### config.mk
export PLATFORM = asap7
export DESIGN_NAME = hamming_secded_dec
export DESIGN_NICKNAME = d
export VERILOG_FILES = /design/src/rtl/hamming_pkg.sv /design/src/rtl/hamming_secded_dec_syndrome.sv /design/src/rtl/hamming_secded_dec.sv
export SDC_FILE = /design/constraint.sdc
export NUM_CORES = 1
export LEC_CHECK = 0
export BUFFER_PORTS_ARGS = -buffer_cell BUFx2_ASAP7_75t_R
export CAP_MARGIN = 10
export CORE_UTILIZATION = 40
export CORNER = WC
export CTS_BUF_LIST = BUFx4_ASAP7_75t_R
export DETAILED_ROUTE_END_ITERATION = 10
export HOLD_SLACK_MARGIN = 15.0
export PLACE_DENSITY = 0.66
export SLEW_MARGIN = 40
export SYNTH_ARGS = -nofsm -noshare
export SYNTH_HDL_FRONTEND = slang
export SYNTH_SLANG_ARGS = --single-unit
export TNS_END_PERCENT = 30
### constraint.sdc
# times in ps, capacitances in fF
create_clock -name clk -period 400 [get_ports clk]
set_input_delay 20 -clock clk [delete_from_list [all_inputs] [get_ports clk]]
set_output_delay 20 -clock clk [all_outputs]
set_load 10 [all_outputs]
### src/rtl/hamming_pkg.sv
// Shared widths, data-bit placement and result flags for the Hamming SECDED decoder.
package hamming_pkg;

    typedef struct packed {
        logic corrected;
        logic uncorr;
    } flags_t;

    function automatic int n_of(input int r);
        return 32'sd1 << r;
    endfunction

    function automatic int k_of(input int r);
        return (32'sd1 << r) - r - 32'sd1;
    endfunction

    // Codeword position of data bit idx: the idx-th non-power-of-two index from 3 upward.
    function automatic int data_pos(input int idx);
        int pos;
        int cnt;
        pos = 32'sd0;
        cnt = 32'sd0;
        for (int p = 32'sd3; p < 32'sd64; p++) begin
            if ((p & (p - 32'sd1)) != 32'sd0) begin
                if (cnt == idx) begin
                    pos = p;
                end
                cnt++;
            end
        end
        return pos;
    endfunction

endpackage

### src/rtl/hamming_secded_dec_syndrome.sv
// Combinational syndrome (XOR of set-bit indices) and overall parity of a codeword.
module hamming_syndrome
    import hamming_pkg::*;
#(
    parameter int R = 4
) (
    input  logic [n_of(R)-1:0] i_code,
    output logic [R-1:0]       o_syn,
    output logic               o_par
);

    localparam int N = n_of(R);

    // Fold every set bit's index into the syndrome; bit0 carries no index weight.
    always_comb begin
        o_syn = {R{1'b0}};
        for (int b = 1; b < N; b++) begin
            if (i_code[b]) begin
                o_syn = o_syn ^ R'(b);
            end else begin
                o_syn = o_syn;
            end
        end
        o_par = ^i_code;
    end

endmodule

### src/rtl/hamming_secded_dec.sv
// Two-stage pipelined Hamming SECDED decoder with valid/ready handshakes.
// Optional saturating error counters are built when HAMMING_ERR_CNT_EN is defined.
module hamming_secded_dec
    import hamming_pkg::*;
#(
    parameter int R     = 4,
    parameter int CNT_W = 16
) (
    input  logic                 clk,
    input  logic                 reset,
    input  logic                 in_valid,
    output logic                 in_ready,
    input  logic [n_of(R)-1:0]   in_code,
    output logic                 out_valid,
    input  logic                 out_ready,
    output logic [k_of(R)-1:0]   out_data,
    output logic                 out_corrected,
    output logic                 out_uncorr,
    output logic [R-1:0]         out_err_pos,
    input  logic                 cnt_clr,
    output logic [CNT_W-1:0]     cnt_corr,
    output logic [CNT_W-1:0]     cnt_uncorr
);

    localparam int N = n_of(R);
    localparam int K = k_of(R);

    logic [R-1:0]   w_syn;
    logic           w_par;
    logic           w_s1_load;
    logic           w_s2_load;
    logic [N-1:0]   w_fixed;
    logic [K-1:0]   w_data;
    flags_t         w_flags;

    logic           r_s1_valid;
    logic [N-1:0]   r_s1_code;
    logic [R-1:0]   r_s1_syn;
    logic           r_s1_par;

    logic           r_out_valid;
    logic [K-1:0]   r_out_data;
    flags_t         r_out_flags;
    logic [R-1:0]   r_out_err_pos;

    hamming_syndrome #(.R(R)) u_syndrome (
        .i_code (in_code),
        .o_syn  (w_syn),
        .o_par  (w_par)
    );

    assign w_s2_load = !r_out_valid || out_ready;
    assign w_s1_load = !r_s1_valid || w_s2_load;
    assign in_ready  = w_s1_load;

    // Stage 1: capture the accepted codeword with its syndrome and parity.
    always_ff @(posedge clk) begin
        if (reset) begin
            r_s1_valid <= 1'b0;
            r_s1_code  <= {N{1'b0}};
            r_s1_syn   <= {R{1'b0}};
            r_s1_par   <= 1'b0;
        end else if (w_s1_load) begin
            r_s1_valid <= in_valid;
            if (in_valid) begin
                r_s1_code <= in_code;
                r_s1_syn  <= w_syn;
                r_s1_par  <= w_par;
            end
        end
    end

    // Odd parity means one flipped bit at the syndrome position (bit0 when syndrome is 0).
    always_comb begin
        w_fixed = r_s1_code;
        if (r_s1_par) begin
            w_fixed[r_s1_syn] = ~r_s1_code[r_s1_syn];
        end else begin
            w_fixed = r_s1_code;
        end
        w_flags.corrected = r_s1_par;
        w_flags.uncorr    = !r_s1_par && (r_s1_syn != {R{1'b0}});
    end

    for (genvar j = 0; j < K; j++) begin : g_data
        assign w_data[j] = w_fixed[data_pos(j)];
    end

    // Stage 2: registered decoded word and flags, held while downstream stalls.
    always_ff @(posedge clk) begin
        if (reset) begin
            r_out_valid   <= 1'b0;
            r_out_data    <= {K{1'b0}};
            r_out_flags   <= '{corrected: 1'b0, uncorr: 1'b0};
            r_out_err_pos <= {R{1'b0}};
        end else if (w_s2_load) begin
            r_out_valid <= r_s1_valid;
            if (r_s1_valid) begin
                r_out_data    <= w_data;
                r_out_flags   <= w_flags;
                r_out_err_pos <= r_s1_syn;
            end
        end
    end

    assign out_valid     = r_out_valid;
    assign out_data      = r_out_data;
    assign out_corrected = r_out_flags.corrected;
    assign out_uncorr    = r_out_flags.uncorr;
    assign out_err_pos   = r_out_err_pos;

`ifdef HAMMING_ERR_CNT_EN
    logic             w_hs;
    logic [CNT_W-1:0] r_cnt_corr;
    logic [CNT_W-1:0] r_cnt_uncorr;

    assign w_hs = r_out_valid && out_ready;

    // Event counters saturate at all-ones; a clear wins over a same-cycle event.
    always_ff @(posedge clk) begin
        if (reset || cnt_clr) begin
            r_cnt_corr   <= {CNT_W{1'b0}};
            r_cnt_uncorr <= {CNT_W{1'b0}};
        end else begin
            if (w_hs && r_out_flags.corrected && (r_cnt_corr != {CNT_W{1'b1}})) begin
                r_cnt_corr <= r_cnt_corr + {{(CNT_W-1){1'b0}}, 1'b1};
            end
            if (w_hs && r_out_flags.uncorr && (r_cnt_uncorr != {CNT_W{1'b1}})) begin
                r_cnt_uncorr <= r_cnt_uncorr + {{(CNT_W-1){1'b0}}, 1'b1};
            end
        end
    end

    assign cnt_corr   = r_cnt_corr;
    assign cnt_uncorr = r_cnt_uncorr;
`else
    logic w_unused_cnt_clr;

    assign w_unused_cnt_clr = cnt_clr;
    assign cnt_corr         = {CNT_W{1'b0}};
    assign cnt_uncorr       = {CNT_W{1'b0}};
`endif

endmodule

==> metrics.md, run 1 <==
| Metric | Value |
|---|---|
| Power per cell area | 6116 nW/um^2 |
| # IOs | around 70 |
| WL M2 | 282 um |
| Final setup fails | 3 |
| Primary FF master, synth | DFFHQNx1 |
| Share of cells above drive strength 1 | 44.75% |
| Slew margin rel. | 62.43% |
| Place WS | -3.799 ps |
| Nets | 383 |
| Number of global-route vias before repair | 2359 |
| GRT Overall Usage | 5.901% |
| Hold WC Path Type | in -> reg |
| Clk sinks | 40 |
| Post-CTS sizing | 0 |
| Starting Density | 41.36% |
| Pleak | 473.9 nW |
| Final Max Slew Viols | 0 |
| Tmin final | 407.9 ps |
| Antenna cells | 0 |
| Die height | 11.72 um |
| Register bit count reported by yosys | 40 |
| DR WL M3 | 288 um |
| Critical Path RT | 459 ps |
| Fmax | 2452 MHz |
| Pin count of the biggest net entering global routing | 30 |
| Post-route antenna net violation count | 0 |
| Seq/Total Area, Yosys | 30.88% |
| Wire per inst | around 1.6 um |
| Clock tree root driver cell | BUFx4 |
| Drt via density | about 6.0 |
| Dpl hpwl | approximately 520 um |
| Status | complete, but fails checks |
| Final period util | 102.0% |
| CTS max path bufs | 2 |
| Unrepaired setup endpoints after global routing | yes |
| Worst Max-Slew Pin Slew | between 100 and 150 ps |
| Worst EP arrival | 467 ps |
| Final Hold Violating Endpoints | 0 |
| Top-count cell post-synth | BUFx2 |
| Synth unique cells | 28 |
| Overflow after GRT | 0 |
| Yosys top cell area share | between 30% and 40% |
| Core Rows | 35 |
| Synth area leaders | DFFHQNx1 (31%), BUFx2 (13%), OA211x2 (9.9%), XNOR2x2 (9.3%), AO21x1 (5.8%) |
| Synth cell count leaders | BUFx2 (68), DFFHQNx1 (40), INVx1 (32), OA211x2 (32), AO21x1 (25) |
| Die Wd | between 10 and 15 um |
| Maxcap violations | 0 |
| Full die area | 137.3 um^2 |
| Core area | 91.34 um^2 |
| Iteration-0 DRC Markers | 98 |
| Clock Skews | 4.452 ps |
| Synthesis-to-layout area growth | 11.46% |
| Crit end category | flop |
| Synth Cell Area | 37.78 um^2 |
| CTS Buf Count | 5 |
| Post-synth top area cell | DFFHQNx1 |
| Startpoint types | flop |
| Pre-Repair DR Iteration Count | 2 |
| Async set-or-reset flop fraction in the synthesized netlist | 0% |
| Max layer used | M5 |
| Clk slew on worst S/H paths | 35 ps |
| Final Worst Setup Slack | -7.900 ps |
| PnR Total Power | 0.0002575 W |
| Synthesis warning total | 1 |
| CP max FO | 11 |
| First-pass GRT wire length | 1049 um |
| Violated checks | negative setup slack |
| M4 wire length | 70 um |
| Routability cong. | 0.5591 |
| Final wirelength | 671 um |
| DR DRC count | 0 |
| Port buffer count | 38 |
| Worst VDD drop | 1.794 mV |
| Crit path kind | reg -> reg |
| FILL cells | 503 |
| Clk Latency, worst-skew pair | 81 ps |
| Syn avg cell area | 0.1192 um^2 |
| Routed via count | 2587 |
| CTS tree | built |
| Cells after Synth | 317 |
| H-Tree Depth | 2 |
==> cells in the final DEF, fill, tap and decap left out, types with 2 or more instances in the layout <==
cell type / count
INVx1: 32
INVx2: 4
NOR2x1: 9
XOR2x2: 5
BUFx4: 5
OAI22x1: 9
AND5x2: 2
TIELOx1: 32
NAND2x1: 23
OA211x2: 32
BUFx2: 77
DFFHQNx1: 40
OR5x1: 2
OR2x2: 3
AND2x2: 3
OR3x1: 11
OAI21x1: 2
AND3x1: 10
AO21x1: 25
XNOR2x2: 22
BUFx3: 4
OR4x1: 2
AOI21x1: 2
==> final timing paths <==
path	start	endpoint	slack, ps	depth (start not counted)
setup / recovery	r_s1_syn[0]$_SDFFE_PP0P_	out_data[3]$_SDFFE_PP0P_	-8	6
hold reg to reg	out_data[0]$_SDFFE_PP0P_	out_data[0]$_SDFFE_PP0P_	76	1
hold / removal	in_code[13]	r_s1_code[13]$_SDFFE_PP0P_	19	3
setup reg to reg	r_s1_syn[0]$_SDFFE_PP0P_	out_data[3]$_SDFFE_PP0P_	-8	6
==> area by class of cell <==
type                       count  area, um^2  area share [%]
clock inverter                 2      0.1166          0.2770
inverter                      34       1.516           3.601
clock buffer                   5      0.5103           1.212
tap                           70       2.041           4.848
timing repair buffer          82       6.109           14.51
sequential                    40       11.66           27.70
multi-input combinational    167       18.75           44.53
tie                           32       1.400           3.324
==> worst max-delay path, cell delays in order, from the launching register on <==
cell	delay [ps]
DFFHQNx1	103
INVx2	29
OA211x2	61
OR5x1	71
AND4x2	51
AND5x1	51
OAI22x1	20
==> flip-flops by register name (all words and copies together) (netlist names) <==
| register | cells |
|---|---|
| out_corrected | 1 |
| out_data | 11 |
| out_err_pos | 4 |
| out_uncorr | 1 |
| out_valid | 1 |
| r_s1_code | 16 |
| r_s1_par | 1 |
| r_s1_syn | 4 |
| r_s1_valid | 1 |
==> kinds of logic (layout without fill, tap and decap cells) <==
group,count (synthesis),count (layout),synth area share [%]
xor+xnor,27,27,11.46
buf+inv,109,123,20.30
flops,40,40,30.88
other cells,1,32,0.1158
simple gates,69,69,16.60
compound gates,71,71,20.65
==> repair_timing <==
action | in CTS | in global routing
endpoints found under the hold margin | 20 | 4
hold buffers | 19 | 4
pin swaps | 0 | 0
setup buffers | 0 | 0
endpoints found under the setup margin | 3 | 11
==> power by group <==
| part | total (W) | internal (W) | switching [W] |
|---|---|---|---|
| Combinational | 0.000103 | 0.0000431 | 0.0000592 |
| Sequential | 0.000107 | 0.000102 | 0.00000486 |
| Clock | 0.0000480 | 0.0000188 | 0.0000293 |
==> through the flow <==
stage | utilization, % | cells | instance area [um^2] | setup TNS (ps) | hold WS (ps)
after floorplan | - | 348 | 39.45 | -74.67 | 11.32
final | 46.10 | 432 | 42.11 | -11.36 | 18.97
after detailed placement | 43.58 | 402 | 39.80 | -3.799 | 43.18
after global routing | 46.10 | 432 | 42.11 | -90.26 | 16.73
after CTS | 45.78 | 428 | 41.82 | -9.814 | 15.01
after global placement | 43.38 | 400 | 39.63 | -2.052 | 42.64
==> metal layers <==
| layer | global-route usage [%] | up-vias |
|---|---|---|
| M1 | - | 1053 |
| M2 | 14.08 | 1348 |
| M3 | 10.15 | 146 |
| M4 | 2.881 | 40 |
| M5 | 1.978 | 0 |
| M6 | 0 | 0 |
| M7 | 0 | - |
Note: power is estimated with default switching activity, not from simulation.
==> run 2, diff against run 1 <==
--- a/config.mk
+++ b/config.mk
@@ -13,6 +13,7 @@
 export DETAILED_ROUTE_END_ITERATION = 10
 export HOLD_SLACK_MARGIN = 15.0
 export PLACE_DENSITY = 0.66
+export SETUP_SLACK_MARGIN = 20.0
 export SLEW_MARGIN = 40
 export SYNTH_ARGS = -nofsm -noshare
 export SYNTH_HDL_FRONTEND = slang
==> run 2 against run 1 <==
The run still ends with negative setup slack unresolved; critical path depth grew 1; global-route usage is 0.19 points higher; wire length rose by 6.1%; worst hold slack got worse by 1.0 ps; clock skew is 0.24 ps lower; via count shrank 0.66%; design area rose by 1.4%; maximum frequency fell by 2.7%; register-to-register slack worse by 11 ps; clock-buffer cell count unchanged.
==> metrics.md, run 2 (synthesized netlist as in run 1, its figures left out) <==
| Metric | Value |
|---|---|
| Status | complete, but fails checks |
| Violated checks | negative setup slack |
| Final Util | 46.72% (+0.62 points) |
| Die Wd | 11.72 um (unchanged) |
| CP max stage delay | 96 ps (-6 ps) |
| Clock tree root driver cell | BUFx4 |
| Post-route antenna net violation count | 0 (unchanged) |
| Area post-placement | 40.02 um^2 (+0.55%) |
| Most frequent cells in the layout | BUFx2 (77), DFFHQNx1 (40), INVx1 (32), OA211x2 (32), TIELOx1 (32) |
| CTS max path bufs | 2 (unchanged) |
| Sw frac | 35.99% (-0.25 points) |
| CTS tree | built |
| TNS Setup | -125.8 ps (-114.4 ps) |
| Max FFs per register | 16 (unchanged) |
| DR DRC count | 0 (unchanged) |
| Clk sinks | 40 (unchanged) |
| Core area | 91.34 um^2 (unchanged) |
| Final period util | 104.8% (+2.8 points) |
| GRT Overall Usage | 6.088% (+0.19 points) |
| Comb power frac | 41.5% (+1.6 points) |
| Final Cell Area | 42.68 um^2 (+1.4%) |
| Final Hold Violating Endpoints | 0 (unchanged) |
| Dpl cells | 405 (+0.75%) |
| Pre-Repair DR Iteration Count | 4 (+2) |
| Starting Density | 41.36% (unchanged) |
| H-Tree Depth | 2 (unchanged) |
| Synthesis-to-layout area growth | 12.97% |
| CTS Buf Count | 5 (unchanged) |
| Wire per inst | 1.637 um (+5.4%) |
| Pleak | 482.2 nW (+1.8%) |
| Clock share of power | 17.2% (-1.5 points) |
| Cell-internal power | 0.0001655 W (+1.1%) |
| # IOs | 72 (unchanged) |
| Drt via density | 5.908 (-1.3%) |
| Critical Path RT | 459 ps (about the same) |
| Most common cell after layout, fill and taps aside | BUFx2 |
| Clk Latency, worst-skew pair | 79 ps (-2 ps) |
| Worst VDD drop | 1.845 mV (+2.8%) |
| Final setup fails | 11 (+8) |
| Core Rows | 35 (unchanged) |
| Final Max Slew Viols | 0 (unchanged) |
| Crit end category | flop |
| Finished Layout Cells | 435 (+0.69%) |
| Worst Max-Slew Pin Slew | 121.9 ps (+1.620 ps) |
| Fmax | 2385 MHz (-2.7%) |
| Hold WC Path Type | in -> reg |
| Routed via count | 2570 (-0.66%) |
| Power per cell area | 6077 nW/um^2 (-0.63%) |
| Nets | 388 (+1.3%) |
| Iteration-0 DRC Markers | 77 (-21%) |
| CP max FO | 6 (-5) |
| Clk slew on worst S/H paths | 32 ps (-3 ps) |
| Share of cells above drive strength 1 | 45.48% (+0.73 points) |
| Maxcap violations | 0 (unchanged) |
| CP cell instances | BUFx6f, NAND2x1, OA211x2, OR5x1, AND4x2, AND5x2, OAI22x1 |
| First-pass GRT wire length | 1091 um (+4.0%) |
| Pin count of the biggest net entering global routing | 30 (unchanged) |
| Seq pwr share | 41.3% (-0.2 points) |
| Dpl hpwl | 536 um (+3.2%) |
| Die height | 11.72 um (unchanged) |
| Clock Skews | 4.216 ps (-0.2368 ps) |
| Antenna cells | 0 (unchanged) |
| Unrepaired setup endpoints after global routing | yes |
| Slew margin rel. | 61.92% (-0.51 points) |
| Routability cong. | 0.5448 (-2.6%) |
| Overflow after GRT | 0 (unchanged) |
| Tmin final | 419.2 ps (+11.33 ps) |
| Startpoint types | flop |
| Final Worst Setup Slack | -19.23 ps (-11.33 ps) |
| Final wirelength | 712 um (+6.1%) |
| Net Sw Power | 0.00009335 W (about the same) |
| Full die area | 137.3 um^2 (unchanged) |
| Crit path kind | reg -> reg |
| Number of global-route vias before repair | 2403 (+1.9%) |
| CP max-delay cell | DFFHQNx1 |
| Worst EP arrival | 478 ps (+11 ps) |
| Port buffer count | 38 (unchanged) |
| Top reg by flops | r_s1_code |
run 2: what timing repair did:
action,4_1_cts,5_1_grt
cloned,0,2
setup buffers,1,1
pin swaps,0,4
endpoints found under the setup margin,12,12
endpoints found under the hold margin,21,1
hold buffers,20,1
gates resized for setup,2,3
run 2: per-stage QoR:
step	power [W]	setup WS (ps)	hold WS, ps
after global routing	0.0002674	-23.67	15.46
after detailed placement	0.0002117	-11.68	42.85
after global placement	0.0002107	-7.356	42.71
after CTS	0.0002575	-13.94	15.24
after floorplan	0.0002096	-13.13	11.32
final	0.0002594	-19.23	17.94
run 2: final timing paths:
path                             from                         to  slack (ps)  cells past startpoint
min                        in_code[8]  r_s1_code[8]$_SDFFE_PP0P_          18                      3
max reg2reg  r_s1_syn[1]$_SDFFE_PP0P_   out_data[7]$_SDFFE_PP0P_         -19                      7
max          r_s1_syn[1]$_SDFFE_PP0P_   out_data[7]$_SDFFE_PP0P_         -19                      7
min reg2reg  out_data[6]$_SDFFE_PP0P_   out_data[6]$_SDFFE_PP0P_          77                      1
run 2: routing by layer:
layer | GRT usage [%] | wire length (um)
M3 | 10.93 | 311
M7 | 0 | 0
M4 | 2.881 | 80
M6 | 0 | 0
M5 | 2.222 | 34
M2 | 13.91 | 285
run 2: worst max-delay path: cells and delay by family (launching register included):
family | cells | cell delay (ps)
buf+inv | 1 | 40
compound gates | 2 | 72
flops | 1 | 96
simple gates | 4 | 189
run 2: final cells by class:
cell class | instances | area, um^2
well taps | 70 | 2.041
clock buffers | 5 | 0.5103
tie cells | 32 | 1.400
fillers | 495 | 48.67
flip-flops and latches | 40 | 11.66
repair buffers | 86 | 6.459
inverters | 34 | 1.516
multi-input cells | 168 | 19.09
run 2: power groups by stage:
| stage | sequential [W] | clock, W | combinational [W] |
|---|---|---|---|
| 2_1_floorplan | 0.000109 | 0 | 0.000101 |
| 3_3_place_gp | 0.000110 | 0 | 0.000100 |
| 3_5_place_dp | 0.000110 | 0 | 0.000101 |
| 4_1_cts | 0.000107 | 0.0000457 | 0.000105 |
| 5_1_grt | 0.000107 | 0.0000482 | 0.000112 |
| 6_report | 0.000107 | 0.0000446 | 0.000108 |
==> run 3, diff against run 2 <==
--- a/config.mk
+++ b/config.mk
@@ -5,6 +5,7 @@
 export SDC_FILE = /design/constraint.sdc
 export NUM_CORES = 1
 export LEC_CHECK = 0
+export ABC_AREA = 1
 export BUFFER_PORTS_ARGS = -buffer_cell BUFx2_ASAP7_75t_R
 export CAP_MARGIN = 10
 export CORE_UTILIZATION = 40
==> run 3 against run 2 <==
The flow now finishes without violations; sequential share of layout area decreased by 2.1 points; flip-flop and latch count unchanged; clock skew increased by 0.85 ps; die area increased by 3.3%; wire length decreased by 2.4%; synthesized area increased by 4.0%; first-iteration DRC count decreased by 43%; non-clock buffer count increased by 7; register-to-register slack improved by 46 ps; critical path depth increased by 1; final cell count increased by 8.3%; critical endpoint is now out_data[0]$_SDFFE_PP0P_.
==> metrics.md, run 3 <==
| Metric | Value |
|---|---|
| Final Hold Violating Endpoints | 0 (unchanged) |
| Synth area leaders | DFFHQNx1 (30%), OA21x2 (9.4%), XOR2x2 (9.0%), AOI21x1 (7.7%), BUFx2 (7.2%) |
| Worst EP arrival | 431 ps (-47 ps) |
| Pin count of the biggest net entering global routing | 26 (-13%) |
| Clock tree root driver cell | BUFx4 |
| CTS max path bufs | 2 (unchanged) |
| Clk slew on worst S/H paths | 37 ps (+5 ps) |
| Clk Latency, worst-skew pair | 82 ps (+3 ps) |
| First-pass GRT wire length | 1110 um (+1.7%) |
| Power per cell area | 6007 nW/um^2 (-1.2%) |
| Synth cell count leaders | INVx1 (41), DFFHQNx1 (40), BUFx2 (39) |
| Drt via density | 5.507 (-6.8%) |
| Synth unique cells | 31 (+11%) |
| CTS Buf Count | 5 (unchanged) |
| Core Rows | 36 (+2.9%) |
| Primary FF master, synth | DFFHQNx1 |
| Startpoint types | flop |
| Final Worst Setup Slack | 26.95 ps (+46.18 ps) |
| Seq/Total Area, Yosys | 29.70% (-1.2 points) |
| Hold WC Path Type | in -> reg |
| Routability cong. | 0.6123 (+12%) |
| Max FFs per register | 16 (unchanged) |
| Die height | 11.91 um (+1.6%) |
| Iteration-0 DRC Markers | 44 (-43%) |
| Synthesis-to-layout area growth | 17.74% |
| RR Startpoint | r_s1_syn[3]$_SDFFE_PP0P_ |
| Final setup fails | 0 (-11) |
| Core area | 96.05 um^2 (+5.2%) |
| Maxcap violations | 0 (unchanged) |
| Post-synth top area cell | DFFHQNx1 |
| Yosys top cell area share | 29.70% (-1.2 points) |
| FF-to-FF path depth | 8 (+1) |
| Most frequent cells in the layout | BUFx2 (83), INVx1 (41), DFFHQNx1 (39), OA21x2 (36), TIELOx1 (32) |
| R2r endpoint | out_data[0]$_SDFFE_PP0P_ |
| Clock Skews | 5.069 ps (+0.8536 ps) |
| Crit path kind | reg -> reg |
| Post-route antenna net violation count | 0 (unchanged) |
| R2R Setup Slk | 27 ps (+46 ps) |
| Hold Path Stages | 3 (unchanged) |
| Clk sinks | 40 (unchanged) |
| HP Start | in_code[7] |
| CTS tree | built |
| Port buffer count | 38 (unchanged) |
| Full die area | 141.8 um^2 (+3.3%) |
| GRT Overall Usage | 6.115% (+0.027 points) |
| Antenna cells | 0 (unchanged) |
| Number of global-route vias before repair | 2419 (+0.67%) |
| Worst Max-Slew Pin Slew | 135.0 ps (+13.13 ps) |
| # IOs | 72 (unchanged) |
| Most common cell after layout, fill and taps aside | BUFx2 |
| DR DRC count | 0 (unchanged) |
| Die Wd | 11.91 um (+1.6%) |
| TNS Setup | 0 ps (+125.8 ps) |
| Tmin final | 373.1 ps (-46.18 ps) |
| Hold endpoint | r_s1_code[7]$_SDFFE_PP0P_ |
| Final Max Slew Viols | 0 (unchanged) |
| Fmax | 2681 MHz (+12%) |
| Final period util | 93.26% (-12 points) |
| Async set-or-reset flop fraction in the synthesized netlist | 0% (unchanged) |
| H-Tree Depth | 2 (unchanged) |
| PnR Total Power | 0.0002778 W (+7.1%) |
| Finished Layout Cells | 471 (+8.3%) |
| Pre-Repair DR Iteration Count | 2 (-2) |
| Critical Path RT | 458 ps (about the same) |
| Wire per inst | 1.476 um (-9.8%) |
| Overflow after GRT | 0 (unchanged) |
| Final wirelength | 695 um (-2.4%) |
| Worst VDD drop | 1.798 mV (-2.5%) |
| Dpl cells | 422 (+4.2%) |
| Crit end category | flop |
| Unrepaired setup endpoints after global routing | yes |
| Share of cells above drive strength 1 | 49.62% (+4.1 points) |
| Final Util | 48.15% (+1.4 points) |
| Routed via count | 2594 (+0.93%) |
| Slew margin rel. | 57.82% (-4.1 points) |
| Pleak | 539.0 nW (+12%) |
| Top-count cell post-synth | INVx1 |
| Dpl hpwl | 531.2 um (-0.90%) |
| Place WS | 9.107 ps (+20.78 ps) |
| Cells after Synth | 319 (+0.63%) |
| Starting Density | 40.89% (-0.46 points) |
| Top reg by flops | r_s1_code |
| Nets | 419 (+8.0%) |
| Syn avg cell area | 0.1231 um^2 (+3.3%) |
| Synthesis warning total | 1 (unchanged) |
| Register bit count reported by yosys | 40 (unchanged) |
| Synth Cell Area | 39.28 um^2 (+4.0%) |
| CP max FO | 6 (unchanged) |
| Status | finished, final reports clean |
-- run 3: cell types whose count changed after synthesis, sizes merged, moves of 13 or more --
cell,before,now
OAI21,2,15
AOI21,2,26
XOR2,5,23
XNOR2,22,3
OA21,1,36
BUF,75,53
AO21,25,3
OA211,32,8
-- run 3: timing repair --
| item | 4_1_cts | 5_1_grt |
|---|---|---|
| endpoints found under the hold margin | 18 | 1 |
| endpoints found under the setup margin | 11 | 11 |
| resized for setup | 3 | 2 |
| pin swaps | 6 | 6 |
| hold buffers | 30 | 1 |
| setup buffers | 3 | 6 |
| gates cloned | 1 | 0 |
-- run 3: cell type report --
cell class	instances	area, um^2
multi-input combinational	181	20.89
clock inverter	2	0.1312
sequential	40	11.68
tie	32	1.400
timing repair buffer	93	7.217
tap	72	2.100
inverter	45	2.216
clock buffer	6	0.6124
fill	505	49.81
-- run 3: power by group --
part	internal, W	switching, W	leakage, nW
Combinational	0.0000478	0.0000689	417
Clock	0.0000225	0.0000311	11.7
Sequential	0.000102	0.00000522	111
-- run 3: cells by family after synthesis --
logic type	after synthesis	synth area share, %
DFF	40	29.70
buffers and inverters	98	17.82
xor gates and xnor gates	26	10.65
other	1	0.1114
and+or+nand+nor	66	17.15
AOI/OAI and AO/OA	88	24.57
-- run 3: worst max path at each step --
stage / startpoint / end / slack (ps)
finish: r_s1_syn[3]$_SDFFE_PP0P_ / out_data[0]$_SDFFE_PP0P_ / 27
global route: r_s1_syn[0]$_SDFFE_PP0P_ / out_data[0]$_SDFFE_PP0P_ / 14
CTS: r_s1_syn[3]$_SDFFE_PP0P_ / out_data[0]$_SDFFE_PP0P_ / 18
detailed placement: r_s1_syn[3]$_SDFFE_PP0P_ / out_data[0]$_SDFFE_PP0P_ / 9
global placement: r_s1_syn[3]$_SDFFE_PP0P_ / out_data[0]$_SDFFE_PP0P_ / 18
floorplan: r_s1_syn[0]$_SDFFE_PP0P_ / out_data[1]$_SDFFE_PP0P_ / 27
-- run 3: through the flow --
step / hold slack [ps] / area [um^2]
floorplan: 37.14 / 40.65
global placement: 64.91 / 42.09
detailed placement: 65.33 / 42.09
CTS: 15.66 / 45.50
global route: 16.03 / 46.25
finish: 17.64 / 46.25
-- run 3: per-layer routing --
| metal | track usage, % | part of all wire [%] | routed length [um] | vias up |
|---|---|---|---|---|
| M1 | - | - | - | 1094 |
| M2 | 13.96 | 40 | 279 | 1335 |
| M3 | 11.29 | 46 | 319 | 127 |
| M4 | 2.747 | 9.1 | 63 | 38 |
| M5 | 2.037 | 4.6 | 32 | 0 |
| M6 | 0 | 0 | 0 | 0 |
| M7 | 0 | 0 | 0 | - |
-- run 3: critical path, cell delays in order, from the launching register on --
cell and delay, ps:
DFFHQNx1 110, INVx1 35, NOR2x1 32, OAI21x1 26
NOR3x1 28, NOR2x2 32, NAND2x2 39, OAI21x1 27
AOI21x1 19
